**config.mk**
```make
export PLATFORM = asap7
export DESIGN_NAME = uart_rx_deframer
export DESIGN_NICKNAME = d
export VERILOG_FILES = /design/src/rtl/uart_rx_deframer.sv
export SDC_FILE = /design/constraint.sdc
export NUM_CORES = 1
export LEC_CHECK = 0
export BUFFER_PORTS_ARGS = -buffer_cell BUFx2_ASAP7_75t_R
export CAP_MARGIN = 20
export CORE_ASPECT_RATIO = 1.25
export CORE_UTILIZATION = 60
export CORNER = BC
export DETAILED_ROUTE_END_ITERATION = 10
export GPL_TIMING_DRIVEN = 1
export PLACE_DENSITY = 0.89
export SLEW_MARGIN = 10
export SYNTH_ARGS = -nofsm -noshare
export SYNTH_HDL_FRONTEND = slang
export SYNTH_SLANG_ARGS = --single-unit
```
**constraint.sdc**
```tcl
# times in ps, capacitances in fF
create_clock -name Clk -period 510 [get_ports Clk]
set_input_delay 51 -clock Clk [delete_from_list [all_inputs] [get_ports Clk]]
set_output_delay 51 -clock Clk [all_outputs]
set_load 0.5 [all_outputs]
```
**src/rtl/uart_rx_deframer.sv**
```systemverilog
// UART receive deframer: synchronises Rx, mid-bit samples start/data/parity/stop
// and delivers the word with break/parity/frame status and FIFO overrun detection.
module uart_rx_deframer #(
  parameter int CLKS_PER_BIT = 16,
  parameter int DATA_BITS    = 8,
  parameter int PARITY_BIT   = 1,
  parameter int STOP_BITS    = 2
) (
  input  logic                 Clk,
  input  logic                 Rst,
  input  logic                 Rx,
  input  logic                 FIFO_Full,
  output logic [DATA_BITS-1:0] Data_Out,
  output logic                 Data_Valid,
  output logic [2:0]           Rx_Error,
  output logic                 Overrun,
  output logic                 Rx_Busy,
  output logic                 RTS
);

  localparam int CNT_W = $clog2(CLKS_PER_BIT);
  localparam int BMAX  = (DATA_BITS > STOP_BITS) ? DATA_BITS : STOP_BITS;
  localparam int BIT_W = $clog2(BMAX + 1);

  localparam logic [2:0] IDLE       = 3'd0;
  localparam logic [2:0] START      = 3'd1;
  localparam logic [2:0] DATA       = 3'd2;
  localparam logic [2:0] PARITY     = 3'd3;
  localparam logic [2:0] STOP       = 3'd4;
  localparam logic [2:0] DONE       = 3'd5;
  localparam logic [2:0] BREAK_WAIT = 3'd6;

  logic                 sync1_q, sync2_q, rx_prev_q;
  logic [1:0]           flush_q;
  logic                 armed_q, armed_d;
  logic [2:0]           state_q, state_d;
  logic [CNT_W-1:0]     cnt_q, cnt_d;
  logic [BIT_W-1:0]     bit_q, bit_d;
  logic [DATA_BITS-1:0] shift_q, shift_d;
  logic                 par_q, par_d, frm_q, frm_d, zero_q, zero_d;
  logic [DATA_BITS-1:0] data_q, data_d;
  logic [2:0]           err_q, err_d;
  logic                 valid_q, valid_d, ovr_q, ovr_d, busy_q, busy_d, rts_q;
  logic                 rx_s, sample;

  assign rx_s = sync2_q;

  // The start bit is sampled half a bit in; later bits a full bit apart.
  assign sample = (state_q == START) ? (cnt_q == CNT_W'(CLKS_PER_BIT/2 - 1))
                                     : (cnt_q == CNT_W'(CLKS_PER_BIT - 1));

  // A line low at reset release must first be seen high (after the synchroniser
  // has flushed its reset value) before a falling edge counts as a start.
  assign armed_d = armed_q | (flush_q[1] & rx_s);

  always_comb begin
    state_d = state_q;
    cnt_d   = cnt_q + 1'b1;
    bit_d   = bit_q;
    shift_d = shift_q;
    par_d   = par_q;
    frm_d   = frm_q;
    zero_d  = zero_q;
    data_d  = data_q;
    err_d   = err_q;
    valid_d = 1'b0;
    ovr_d   = 1'b0;
    case (state_q)
      IDLE: begin
        cnt_d = '0;
        if (armed_q && rx_prev_q && !rx_s) begin
          state_d = START;
          bit_d   = '0;
          par_d   = 1'b0;
          frm_d   = 1'b0;
          zero_d  = 1'b1;
        end
      end
      START: begin
        if (sample) begin
          cnt_d   = '0;
          state_d = rx_s ? IDLE : DATA;
        end
      end
      DATA: begin
        if (sample) begin
          cnt_d   = '0;
          shift_d = {shift_q[DATA_BITS-2:0], rx_s};
          if (rx_s) zero_d = 1'b0;
          if (bit_q == BIT_W'(DATA_BITS - 1)) begin
            bit_d   = '0;
            state_d = (PARITY_BIT != 0) ? PARITY : STOP;
          end else begin
            bit_d = bit_q + 1'b1;
          end
        end
      end
      PARITY: begin
        if (sample) begin
          cnt_d   = '0;
          par_d   = rx_s ^ (^shift_q);
          if (rx_s) zero_d = 1'b0;
          state_d = STOP;
        end
      end
      STOP: begin
        if (sample) begin
          cnt_d = '0;
          if (rx_s) zero_d = 1'b0;
          else      frm_d  = 1'b1;
          if (bit_q == BIT_W'(STOP_BITS - 1)) begin
            bit_d   = '0;
            state_d = DONE;
          end else begin
            bit_d = bit_q + 1'b1;
          end
        end
      end
      DONE: begin
        cnt_d = '0;
        if (zero_q) begin
          err_d   = 3'b001;
          state_d = BREAK_WAIT;
        end else begin
          err_d   = {frm_q, par_q, 1'b0};
          state_d = IDLE;
          if (FIFO_Full) begin
            ovr_d = 1'b1;
          end else begin
            data_d  = shift_q;
            valid_d = 1'b1;
          end
        end
      end
      BREAK_WAIT: begin
        cnt_d = '0;
        if (rx_s) state_d = IDLE;
      end
      default: begin
        cnt_d   = '0;
        state_d = IDLE;
      end
    endcase
    busy_d = (state_d != IDLE);
  end

  always_ff @(posedge Clk) begin
    if (!Rst) begin
      sync1_q   <= 1'b1;
      sync2_q   <= 1'b1;
      rx_prev_q <= 1'b0;
      flush_q   <= '0;
      armed_q   <= 1'b0;
      state_q   <= IDLE;
      cnt_q     <= '0;
      bit_q     <= '0;
      shift_q   <= '0;
      par_q     <= 1'b0;
      frm_q     <= 1'b0;
      zero_q    <= 1'b0;
      data_q    <= '0;
      err_q     <= '0;
      valid_q   <= 1'b0;
      ovr_q     <= 1'b0;
      busy_q    <= 1'b0;
      rts_q     <= 1'b0;
    end else begin
      sync1_q   <= Rx;
      sync2_q   <= sync1_q;
      rx_prev_q <= sync2_q;
      flush_q   <= {flush_q[0], 1'b1};
      armed_q   <= armed_d;
      state_q   <= state_d;
      cnt_q     <= cnt_d;
      bit_q     <= bit_d;
      shift_q   <= shift_d;
      par_q     <= par_d;
      frm_q     <= frm_d;
      zero_q    <= zero_d;
      data_q    <= data_d;
      err_q     <= err_d;
      valid_q   <= valid_d;
      ovr_q     <= ovr_d;
      busy_q    <= busy_d;
      rts_q     <= ~FIFO_Full;
    end
  end

  assign Data_Out   = data_q;
  assign Data_Valid = valid_q;
  assign Rx_Error   = err_q;
  assign Overrun    = ovr_q;
  assign Rx_Busy    = busy_q;
  assign RTS        = rts_q;

endmodule

```
# [Yosys cells after proc, flatten, opt, wreduce, memory -nomap -nowiden]
# Index checks and enable logic that the tools add are counted.
# W data, S select, Z words.
[op_classes] addsub=2 n_eq_ne=17 muxes=32 bitwise_logic=8 reduce_logical=20
[op_table] operator="$mux W3" n=10
[op_table] operator="$pmux W3 S7" n=1
[op_table] operator="$mux W4" n=5
[op_table] operator="$pmux W4 S3" n=1
[op_table] operator="$reduce_and A4 Y1" n=3
[op_table] operator="$mux W1" n=11
[op_table] operator="$ne A2 B2 Y1 const B" n=5
[op_table] operator="$eq A3 B3 Y1 const B" n=3
[op_table] operator="$reduce_or A3 Y1" n=3
[op_table] operator="$add A4 B1 Y4 const B" n=2
[op_table] operator="$eq A4 B3 Y1 const B" n=2
[op_table] operator="$reduce_xor A8 Y1" n=1
[op_table] operator="$eq A3 B2 Y1 const B" n=2
[op_table] operator="$pmux W1 S2" n=3
[op_table] operator="$reduce_and A3 Y1" n=2
[op_table] operator="$reduce_bool A2 Y1" n=3
[op_table] operator="$reduce_bool A3 Y1" n=2
[op_table] operator="$not A1 Y1" n=5
[op_table] operator="$eq A4 B1 Y1 const B" n=1
[op_table] operator="$eq A4 B4 Y1 const B" n=1
[op_table] operator="$ne A2 B1 Y1 const B" n=2
[op_table] operator="$reduce_or A4 Y1" n=1
[op_table] operator="$eq A3 B1 Y1 const B" n=1
[op_table] operator="$logic_not A3 Y1" n=1
[op_table] operator="other kinds (7)" n=8
[totals] register_bits=43

# [Longest topological paths before layout]
# Gate-level depths: netlist of run 1.
[depth] word_depth=5 depth_mapped=8 depth_no_buf=5

# [Worst setup path before layout of run 1]
# Ideal clock, no wire load.
[synth_timing] path_kind="reg2reg" startpoint="register sync2_q, in the netlist rx_s" endpoint="register bit_q[2]" setup_time_ps=15.1 arrival_ps=172.4 required_ps=494.9 setup_slack_ps=322.6 path_stages_with_launch=6 n_path_buf=0 synth_period_minus_slack_ps=187.4 cell_sequence="DFFHQNx1 -> INVx1 -> OR5x2 -> NAND2x2 -> AND4x1 -> OA21x2"
[synth_between] elab_chain_len=4
[synth_rtl] element="start: declaration" line="33" text="logic sync1_q, sync2_q, rx_prev_q;"
[synth_rtl] element="start signal: assignment" line="169" text="sync2_q <= sync1_q;"
[synth_rtl] element="$logic_not A1 Y1" line="71" text="if (armed_q && rx_prev_q && !rx_s) begin"
[synth_rtl] element="$logic_and A1 B1 Y1" line="71"
[synth_rtl] element="$ne A2 B2 Y1 (no source line)"
[synth_rtl] element="$reduce_and A4 Y1 (no source line)"
[synth_rtl] element="end signal: assignment" line="175" text="bit_q <= bit_d;"
[synth_rtl] element="end: declaration" line="38" text="logic [BIT_W-1:0] bit_q, bit_d;"
# Every way passes these cells.
# A chain may end at the register's enable or synchronous reset.

# [Final worst setup path of run 1]
[layout_timing] startpoint="register state_q[2]" endpoint="register bit_q[2]"
[layout_between] elab_chain_len=4
[layout_rtl] element="start: declaration" line="36" text="logic [2:0] state_q, state_d;"
[layout_rtl] element="start signal: assignment" line="173" text="state_q <= state_d;"
[layout_rtl] element="$eq A3 B1 Y1" line="49" text="assign sample = (state_q == START) ? (cnt_q == CNT_W'(CLKS_PER_BIT/2 - 1))"
[layout_rtl] element="$mux W1" line="49"
[layout_rtl] element="$ne A2 B2 Y1 (no source line)"
[layout_rtl] element="$reduce_and A4 Y1 (no source line)"
# Several ways; a longest one is shown, not always the timed one.

==> flow_summary.yaml, run 1 <==
status:
  status: "completed"
logic_synthesis:
  syn_inst: 216
  synth-seq-cells: 43
  synth_top_area_cell: "DFFHQNx1"
  yosys-top-cells-area: "DFFHQNx1 42%, OA211x2 7.5%, NAND2x1 5.9%"
  synth.top_cell.area_share_pct: 42.28
  syn_area_per_cell_um2: 0.1373
  yosys_warnings: 1
  netlist_area_um2: 29.66
  yosysUniqueCellTypes: 39
  synth_nets: 220
  ys_seq_area_share_pct: 42.28
timing:
  tightestPinTransition_ps: 91.93
  holdWs_ps: 20.92
  timing.final.crit_share_pct: 41.90
  timing.slew.headroom_pct: 71.27
  achievable-frequency_mhz: 4680
  hold_viol: 0
  rsz0062_at_grt: "false"
  post-route-min-period_ps: 213.7
  fin_tns_setup_ps: 0
  slew_viol_final: 0
  setup_viol: 0
  fin_worst_skew_ps: 3.094
finish:
  drive_above_1_share_pct: 38.10
  final_cell_mix: "43 x DFFHQNx1, 30 x INVx1, 24 x BUFx2"
  finalNetCount: 235
  antennaDiodeCount: 0
  final_common_cell: "DFFHQNx1"
  fin_area_um2: 32.06
  syn2layout_area_growth_pct: 8.111
detailed_routing:
  drtIter0Drc: 86
  wl_per_cell_um: 1.484
  first_pass_iters: 4
  num_vias: 1800
  ant_nets: 0
  via_per_inst: 6.272
  totalWireLength_um: 426
  drc_errors: 0
worst_setup_path:
  critical_path_required_ps: 542
  crit_slowest_cell: "DFFHQNx1"
  cp-start-kind: "flop"
  slowest_delay_ps: 73
  crit_type: "reg -> reg"
  crit_chain: "INVx2 -> OR5x2 -> NAND2x2 -> AND4x1 -> OA21x2"
  endpoint_kind: "flop"
  worstPathArrival_ps: 246
  cp_max_fo: 13
grt:
  grt_use_m4_pct: 2.623
  overflow: 0
  grt_start_max_net_pins: 37
  grt_pass1_vias: 1648
  grt.total_usage_pct: 6.906
  grt_util_m2_pct: 15.29
  grt_pass1_wl_um: 731
  use_m3_pct: 13.60
  grt_busiest_layer: "M2"
placed_design:
  portBuffers: 18
  dp_hpwl_um: 306
  placed_area_um2: 31.55
  place_congestion: 0.5352
clock_tree:
  cts_tree: "done"
  clk_path_buf_depth: 2
  postCtsResizedCells: 0
  cts_sinks: 43
  insertion_delay_ps: 39
  cts_setup_buffers: 0
  clockRootBuffer: "BUFx2"
  hold_buffers: 0
  htreeDepth: 2
  clkTransAtPathRegs_ps: 27
  cts_buffers: 5
floorplan:
  dieHeight_um: 9.860
  start_util_pct: 63.17
  coreArea_um2: 46.95
  fp.dieW_um: 8.288
  placementRows: 28
  dieArea_um2: 81.72
  ios: 19
pwr:
  power.density_mw_per_mm2: 5946
  p_leak_uw: 0.02058
  total_power_uw: 190.6
  ir_drop_mv: 1.625
run:
  max_cap_violations: 0
hold_path:
  min_path_type: "in -> reg"
[logic make-up (layout without fill, tap and decap cells)]
group	count (synthesis)	after routing	synth area share (%)
AO/OA/AOI/OAI	46	46	19.03
XOR/XNOR	12	12	6.539
buffers and inverters	43	58	8.751
flip-flops	43	43	42.28
AND/OR/NAND/NOR	72	72	23.40
[metrics by stage]
stage / utilization, % / instances / worst slack [ps]
after floorplan: - / 216 / 322.6
after global placement: 67.21 / 280 / 302.0
after detailed placement: 67.21 / 280 / 298.4
after CTS: 68.29 / 287 / 297.9
after global routing: 68.29 / 287 / 292.3
final: 68.29 / 287 / 296.3
[flip-flops by register name (all words and copies together) (netlist names), 2 cells and up]
register / count
Data_Out: 8
bit_q: 4
state_q: 3
Rx_Error: 3
flush_q: 2
cnt_q: 4
shift_q: 8
[power breakdown]
part / leakage (uW) / total [uW] / switching [uW] / internal, uW
sequential: 0.00700 / 128 / 1.02 / 127
combinational: 0.0133 / 6.09 / 3.57 / 2.51
clock: 0.000310 / 56.4 / 39.5 / 16.9
total: 0.0206 / 191 / 44.1 / 147
[per-layer routing]
layer | up-vias | share of wire [%] | routed length, um
M7 | - | 0 | 0
M6 | 0 | 0 | 0
M5 | 0 | 2.1 | 9
M4 | 11 | 10 | 44
M3 | 93 | 49 | 209
M2 | 938 | 38 | 163
M1 | 758 | - | -
[area by class of cell]
cell class,count,area [um^2]
Clock inverter,1,0.07290
Sequential cell,43,12.54
Inverter,33,1.545
Timing Repair Buffer,18,1.312
Fill cell,251,14.89
Tap cell,56,1.633
Multi-Input combinational cell,130,14.52
Clock buffer,6,0.4374
[synth_stat cells (all sizes together)]
library cell and count:
AND2 8, DFFHQN 43, AO31 1, AOI21 1
OA211 19, AND4 7, AO211 1, AND3 8
NAND2 21, OAI22 1, AND5 2, OR4 2
NOR3 1, NOR2 11, OAI21 2, AOI221 1
AO21 5, AO22 1, AO32 2, INV 33
BUF 10, OR3 7, OR5 3, OR2 2
OA31 2, XOR2 2, OA21 10, XNOR2 10
[worst max-delay path: cells and delay by family (launching register included)]
family          cells  cell delay [ps]
buf+inv             1               25
compound gates      1               16
simple gates        3               89
flops               1               73
[path summary, 6_finish.rpt]
| path | startpoint | to | slack, ps | cells past startpoint |
|---|---|---|---|---|
| max | state_q[2] | bit_q[2] | 296 | 5 |
| min | FIFO_Full | RTS | 21 | 2 |
| max reg2reg | state_q[2] | bit_q[2] | 296 | 5 |
| min reg2reg | sync1_q | rx_s | 32 | 1 |
No activity file was read; power rests on OpenSTA's default activity.
==> run 2, diff against run 1 <==
--- a/config.mk
+++ b/config.mk
@@ -8,11 +8,11 @@
 export BUFFER_PORTS_ARGS = -buffer_cell BUFx2_ASAP7_75t_R
 export CAP_MARGIN = 20
 export CORE_ASPECT_RATIO = 1.25
-export CORE_UTILIZATION = 60
+export CORE_UTILIZATION = 53
 export CORNER = BC
 export DETAILED_ROUTE_END_ITERATION = 10
 export GPL_TIMING_DRIVEN = 1
-export PLACE_DENSITY = 0.89
+export PLACE_DENSITY = 0.84
 export SLEW_MARGIN = 10
 export SYNTH_ARGS = -nofsm -noshare
 export SYNTH_HDL_FRONTEND = slang
==> constraint.sdc (replaced) <==
# times in ps, capacitances in fF
create_clock -name Clk -period 190 [get_ports Clk]
set_input_delay 19 -clock Clk [delete_from_list [all_inputs] [get_ports Clk]]
set_output_delay 19 -clock Clk [all_outputs]
set_load 0.5 [all_outputs]
==> flow_summary.yaml, run 2 (synthesis gave the netlist of run 1 again) <==
status:
  status: "completed"
worst_setup_path:
  cp_max_fo: 16
  critical_path_required_ps: 222
  crit_chain: "BUFx3 -> OR4x1 -> OR2x2 -> NAND2x1 -> OA211x2"
  crit_slowest_cell: "DFFHQNx1"
  crit_family: "simple AND/OR/NAND/NOR gates"
  slowest_delay_ps: 53
  ff2ff_path_depth: 5
  worstPathArrival_ps: 216
  rr_endpoint: "Data_Out[2]"
  endpoint_kind: "flop"
  critical_path_buf_inv_count: 1
  cp-start-kind: "flop"
  reg2reg_from: "state_q[2]"
  reg2reg_slack_ps: 5
  crit_type: "reg -> reg"
detailed_routing:
  totalWireLength_um: 482
  m2Wirelength_um: 195
  ant_nets: 0
  wl_m4_um: 31
  via_per_inst: 6.283
  drtIter0Drc: 41
  wl_per_cell_um: 1.530
  first_pass_iters: 4
  wl_m3_um: 241
  num_vias: 1979
  drc_errors: 0
finish:
  fin_area_um2: 34.89
  final_common_cell: "DFFHQNx1"
  final_cell_mix: "43 x DFFHQNx1, 30 x INVx1, 29 x BUFx2"
  finalNetCount: 258
  antennaDiodeCount: 0
  syn2layout_area_growth_pct: 17.65
  drive_above_1_share_pct: 43.92
clock_tree:
  clk_path_buf_depth: 2
  postCtsResizedCells: 0
  clkTransAtPathRegs_ps: 29
  clockRootBuffer: "BUFx2"
  htreeDepth: 2
  cts_buffers: 5
  cts_sinks: 43
  hold_buffers: 5
  insertion_delay_ps: 40
  cts_setup_buffers: 0
  cts_tree: "done"
floorplan:
  dieArea_um2: 90.05
  coreArea_um2: 53.80
  dieHeight_um: 10.36
  placementRows: 30
  start_util_pct: 55.12
  fp.dieW_um: 8.690
  ios: 19
grt:
  grt.total_usage_pct: 6.952
  grt_pass1_vias: 1840
  grt_start_max_net_pins: 26
  overflow: 0
  grt_pass1_wl_um: 809
timing:
  slew_viol_final: 0
  fin_tns_setup_ps: 0
  tightestPinTransition_ps: 70.44
  timing.slew.headroom_pct: 77.99
  setup_viol: 0
  rsz0062_at_grt: "false"
  achievable-frequency_mhz: 5418
  timing.final.crit_share_pct: 97.14
  hold_viol: 0
  post-route-min-period_ps: 184.6
  fin_worst_skew_ps: 4.169
hold_path:
  worstHoldStart: "Rx"
  hold_path_depth: 3
  holdPathEnd: "sync1_q"
  min_path_type: "in -> reg"
run:
  max_cap_violations: 0
placed_design:
  dp_hpwl_um: 355.5
  portBuffers: 18
  place_congestion: 0.5085
  placed_area_um2: 33.42
pwr:
  power.density_mw_per_mm2: 17930
  ir_drop_mv: 4.668
  p_leak_uw: 0.02410
run 2: stage by stage:
stage	worst slack, ps	total power [uW]	util (%)	hold WS (ps)	cells
after floorplan	2.579	371.7	-	9.802	216
after global placement	9.183	376.7	62.11	30.60	302
after detailed placement	6.580	377.0	62.11	31.03	302
after CTS	7.855	628.4	64.85	1.947	315
after global routing	1.134	638.3	64.85	0.6664	315
final	5.434	625.7	64.85	2.966	315
run 2: worst max path at each step:
stage	start	endpoint	slack, ps	cells past startpoint
2_1_floorplan	rx_s	bit_q[2]	3	5
3_3_place_gp	state_q[2]	Data_Out[3]	9	5
3_5_place_dp	state_q[2]	Data_Out[2]	7	5
4_1_cts	state_q[2]	Data_Out[2]	8	5
5_1_grt	state_q[2]	Data_Out[2]	1	5
6_report	state_q[2]	Data_Out[2]	5	5
run 2: where the power goes:
part | total [uW] | internal (uW) | switching, uW
clock | 260 | 148 | 112
sequential | 343 | 341 | 1.78
combinational | 22.6 | 10.7 | 11.9
total | 626 | 500 | 126
run 2: final cells by class:
type                       instances  area [um^2]
clock buffer                       8        1.108
fill                             266        18.91
inverter                          33        1.545
multi-input combinational        130        14.52
sequential                        43        12.54
tap                               60        1.750
timing repair buffer              41        3.426
run 2: layer usage:
metal,share of wire [%],vias to the layer above,track usage [%]
M5,2.7,0,2.613
M1,-,805,-
M2,40,1081,15.58
M4,6.4,14,1.723
M3,50,79,13.96
M7,0,-,0
M6,0,0,0
run 2: tightest hold or removal path: cells and delay by family:
family	cells	cell delay, ps
buffers and inverters	2	22
AND/OR/NAND/NOR	1	15
==> run 3, diff against run 2 <==
--- a/config.mk
+++ b/config.mk
@@ -8,6 +8,7 @@
 export BUFFER_PORTS_ARGS = -buffer_cell BUFx2_ASAP7_75t_R
 export CAP_MARGIN = 20
 export CORE_ASPECT_RATIO = 1.25
+export CORE_MARGIN = 0.75
 export CORE_UTILIZATION = 53
 export CORNER = BC
 export DETAILED_ROUTE_END_ITERATION = 10
==> flow_summary.yaml, run 3 (synthesis gave the netlist of run 1 again) <==
timing:
  hold_viol: 0
  post-route-min-period_ps: 181.8
  slew_viol_final: 0
  fin_worst_skew_ps: 3.826
  setup_viol: 0
  worst_slack_ps: 8.203
  achievable-frequency_mhz: 5501
  timing.slew.headroom_pct: 82.27
  fin_tns_setup_ps: 0
  tightestPinTransition_ps: 56.75
  rsz0062_at_grt: "false"
  timing.final.crit_share_pct: 95.68
floorplan:
  dieArea_um2: 80.78
  dieHeight_um: 9.863
  coreArea_um2: 53.80
  start_util_pct: 55.12
  placementRows: 30
  fp.dieW_um: 8.190
  ios: 19
worst_setup_path:
  critical_path_required_ps: 223
  reg2reg_slack_ps: 8
  worstPathArrival_ps: 215
  cp-startpoint: "state_q[2]"
  cp-start-kind: "flop"
  reg2reg_from: "state_q[2]"
  cp_max_fo: 16
  endpoint_kind: "flop"
  slowest_delay_ps: 54
  crit_slowest_cell: "DFFHQNx2"
  crit_type: "reg -> reg"
  crit_chain: "BUFx3 -> OR4x1 -> OR2x4 -> NAND2x1 -> OA211x2"
pwr:
  power_frac_seq_pct: 60.9
  switching_share_pct: 23.37
  power.density_mw_per_mm2: 16280
  p_clk_share_pct: 35.1
  comb_power_share_pct: 4.0
  p_switching_uw: 131.6
  p_leak_uw: 0.02387
  power.internal_uw: 431.5
  ir_drop_mv: 4.880
clock_tree:
  cts_buffers: 5
  clockRootBuffer: "BUFx2"
  cts_sinks: 43
  insertion_delay_ps: 40
  clkTransAtPathRegs_ps: 30
  cts_setup_buffers: 0
  htreeDepth: 2
  clk_path_buf_depth: 2
  cts_tree: "done"
grt:
  grt_pass1_vias: 1843
  grt_start_max_net_pins: 20
  grt_pass1_wl_um: 788
  overflow: 0
  grt.total_usage_pct: 7.553
detailed_routing:
  wl_m4_um: 37
  totalWireLength_um: 465
  highest_layer: "M5"
  via_per_inst: 6.260
  drc_errors: 0
  first_pass_iters: 2
  m2Wirelength_um: 185
  num_vias: 1972
  drtIter0Drc: 61
  ant_nets: 0
  wl_m3_um: 229
  wl_per_cell_um: 1.476
hold_path:
  worstHoldStart: "Rst"
  min_path_type: "in -> reg"
run:
  max_cap_violations: 0
finish:
  finalNetCount: 258
  final_common_cell: "DFFHQNx1"
  final_cell_mix: "42 x DFFHQNx1, 30 x INVx1, 28 x BUFx2"
  antennaDiodeCount: 0
  drive_above_1_share_pct: 44.31
  fin_util_pct: 64.31
  syn2layout_area_growth_pct: 16.67
placed_design:
  portBuffers: 18
  place_congestion: 0.5026
  dp_hpwl_um: 347.9
  dpl_worst_slack_ps: 6.919
status:
  status: "completed"
-- run 3: area by class of cell --
type	count	area (um^2)
Multi-Input combinational cell	130	14.55
Clock inverter	2	0.1750
Fill cell	286	19.20
Clock buffer	6	0.5978
Inverter	33	1.545
Tap cell	60	1.750
Sequential cell	43	12.55
Timing Repair Buffer	41	3.426
-- run 3: power by group through the flow --
stage	Combinational (uW)	Sequential (uW)	Clock [uW]
after floorplan	14.7	357	0
after global placement	20.2	357	0
after detailed placement	20.4	357	0
after CTS	22.2	343	200
after global routing	23.8	344	211
final	22.5	343	198
-- run 3: through the flow --
stage,hold slack [ps],cells,power (uW),area (um^2)
CTS,0.6442,314,565.4,34.48
floorplan,9.802,216,371.7,29.66
detailed placement,30.99,302,376.9,33.42
global placement,30.56,302,376.7,33.42
global route,4.659,315,578.3,34.60
finish,4.649,315,563.2,34.60
-- run 3: path summary, 6_finish.rpt --
kind                            cells past startpoint          end
worst min register to register                      1         rx_s
worst min-delay path                                2   flush_q[0]
worst max register to register                      5  Data_Out[0]
worst max-delay path                                5  Data_Out[0]
-- run 3: timing repair --
item                                    in CTS  in global routing
hold endpoints to repair                     5                  1
resized for setup                            0                  2
hold buffers                                 4                  1
endpoints found under the setup margin       0                  6
-- run 3: worst max-delay path, delay by kind of cell, from the launching register on --
kind / cells / cell delay, ps
and+or+nand+nor: 3 / 73
DFF: 1 / 54
buffers and inverters: 1 / 21
AOI/OAI and AO/OA: 1 / 20
-- run 3: metal layers --
| metal | global-route usage (%) | vias up |
|---|---|---|
| M1 | - | 804 |
| M2 | 16.84 | 1056 |
| M3 | 15.10 | 98 |
| M4 | 2.111 | 14 |
| M5 | 2.740 | 0 |
| M6 | 0 | 0 |
| M7 | 0 | - |
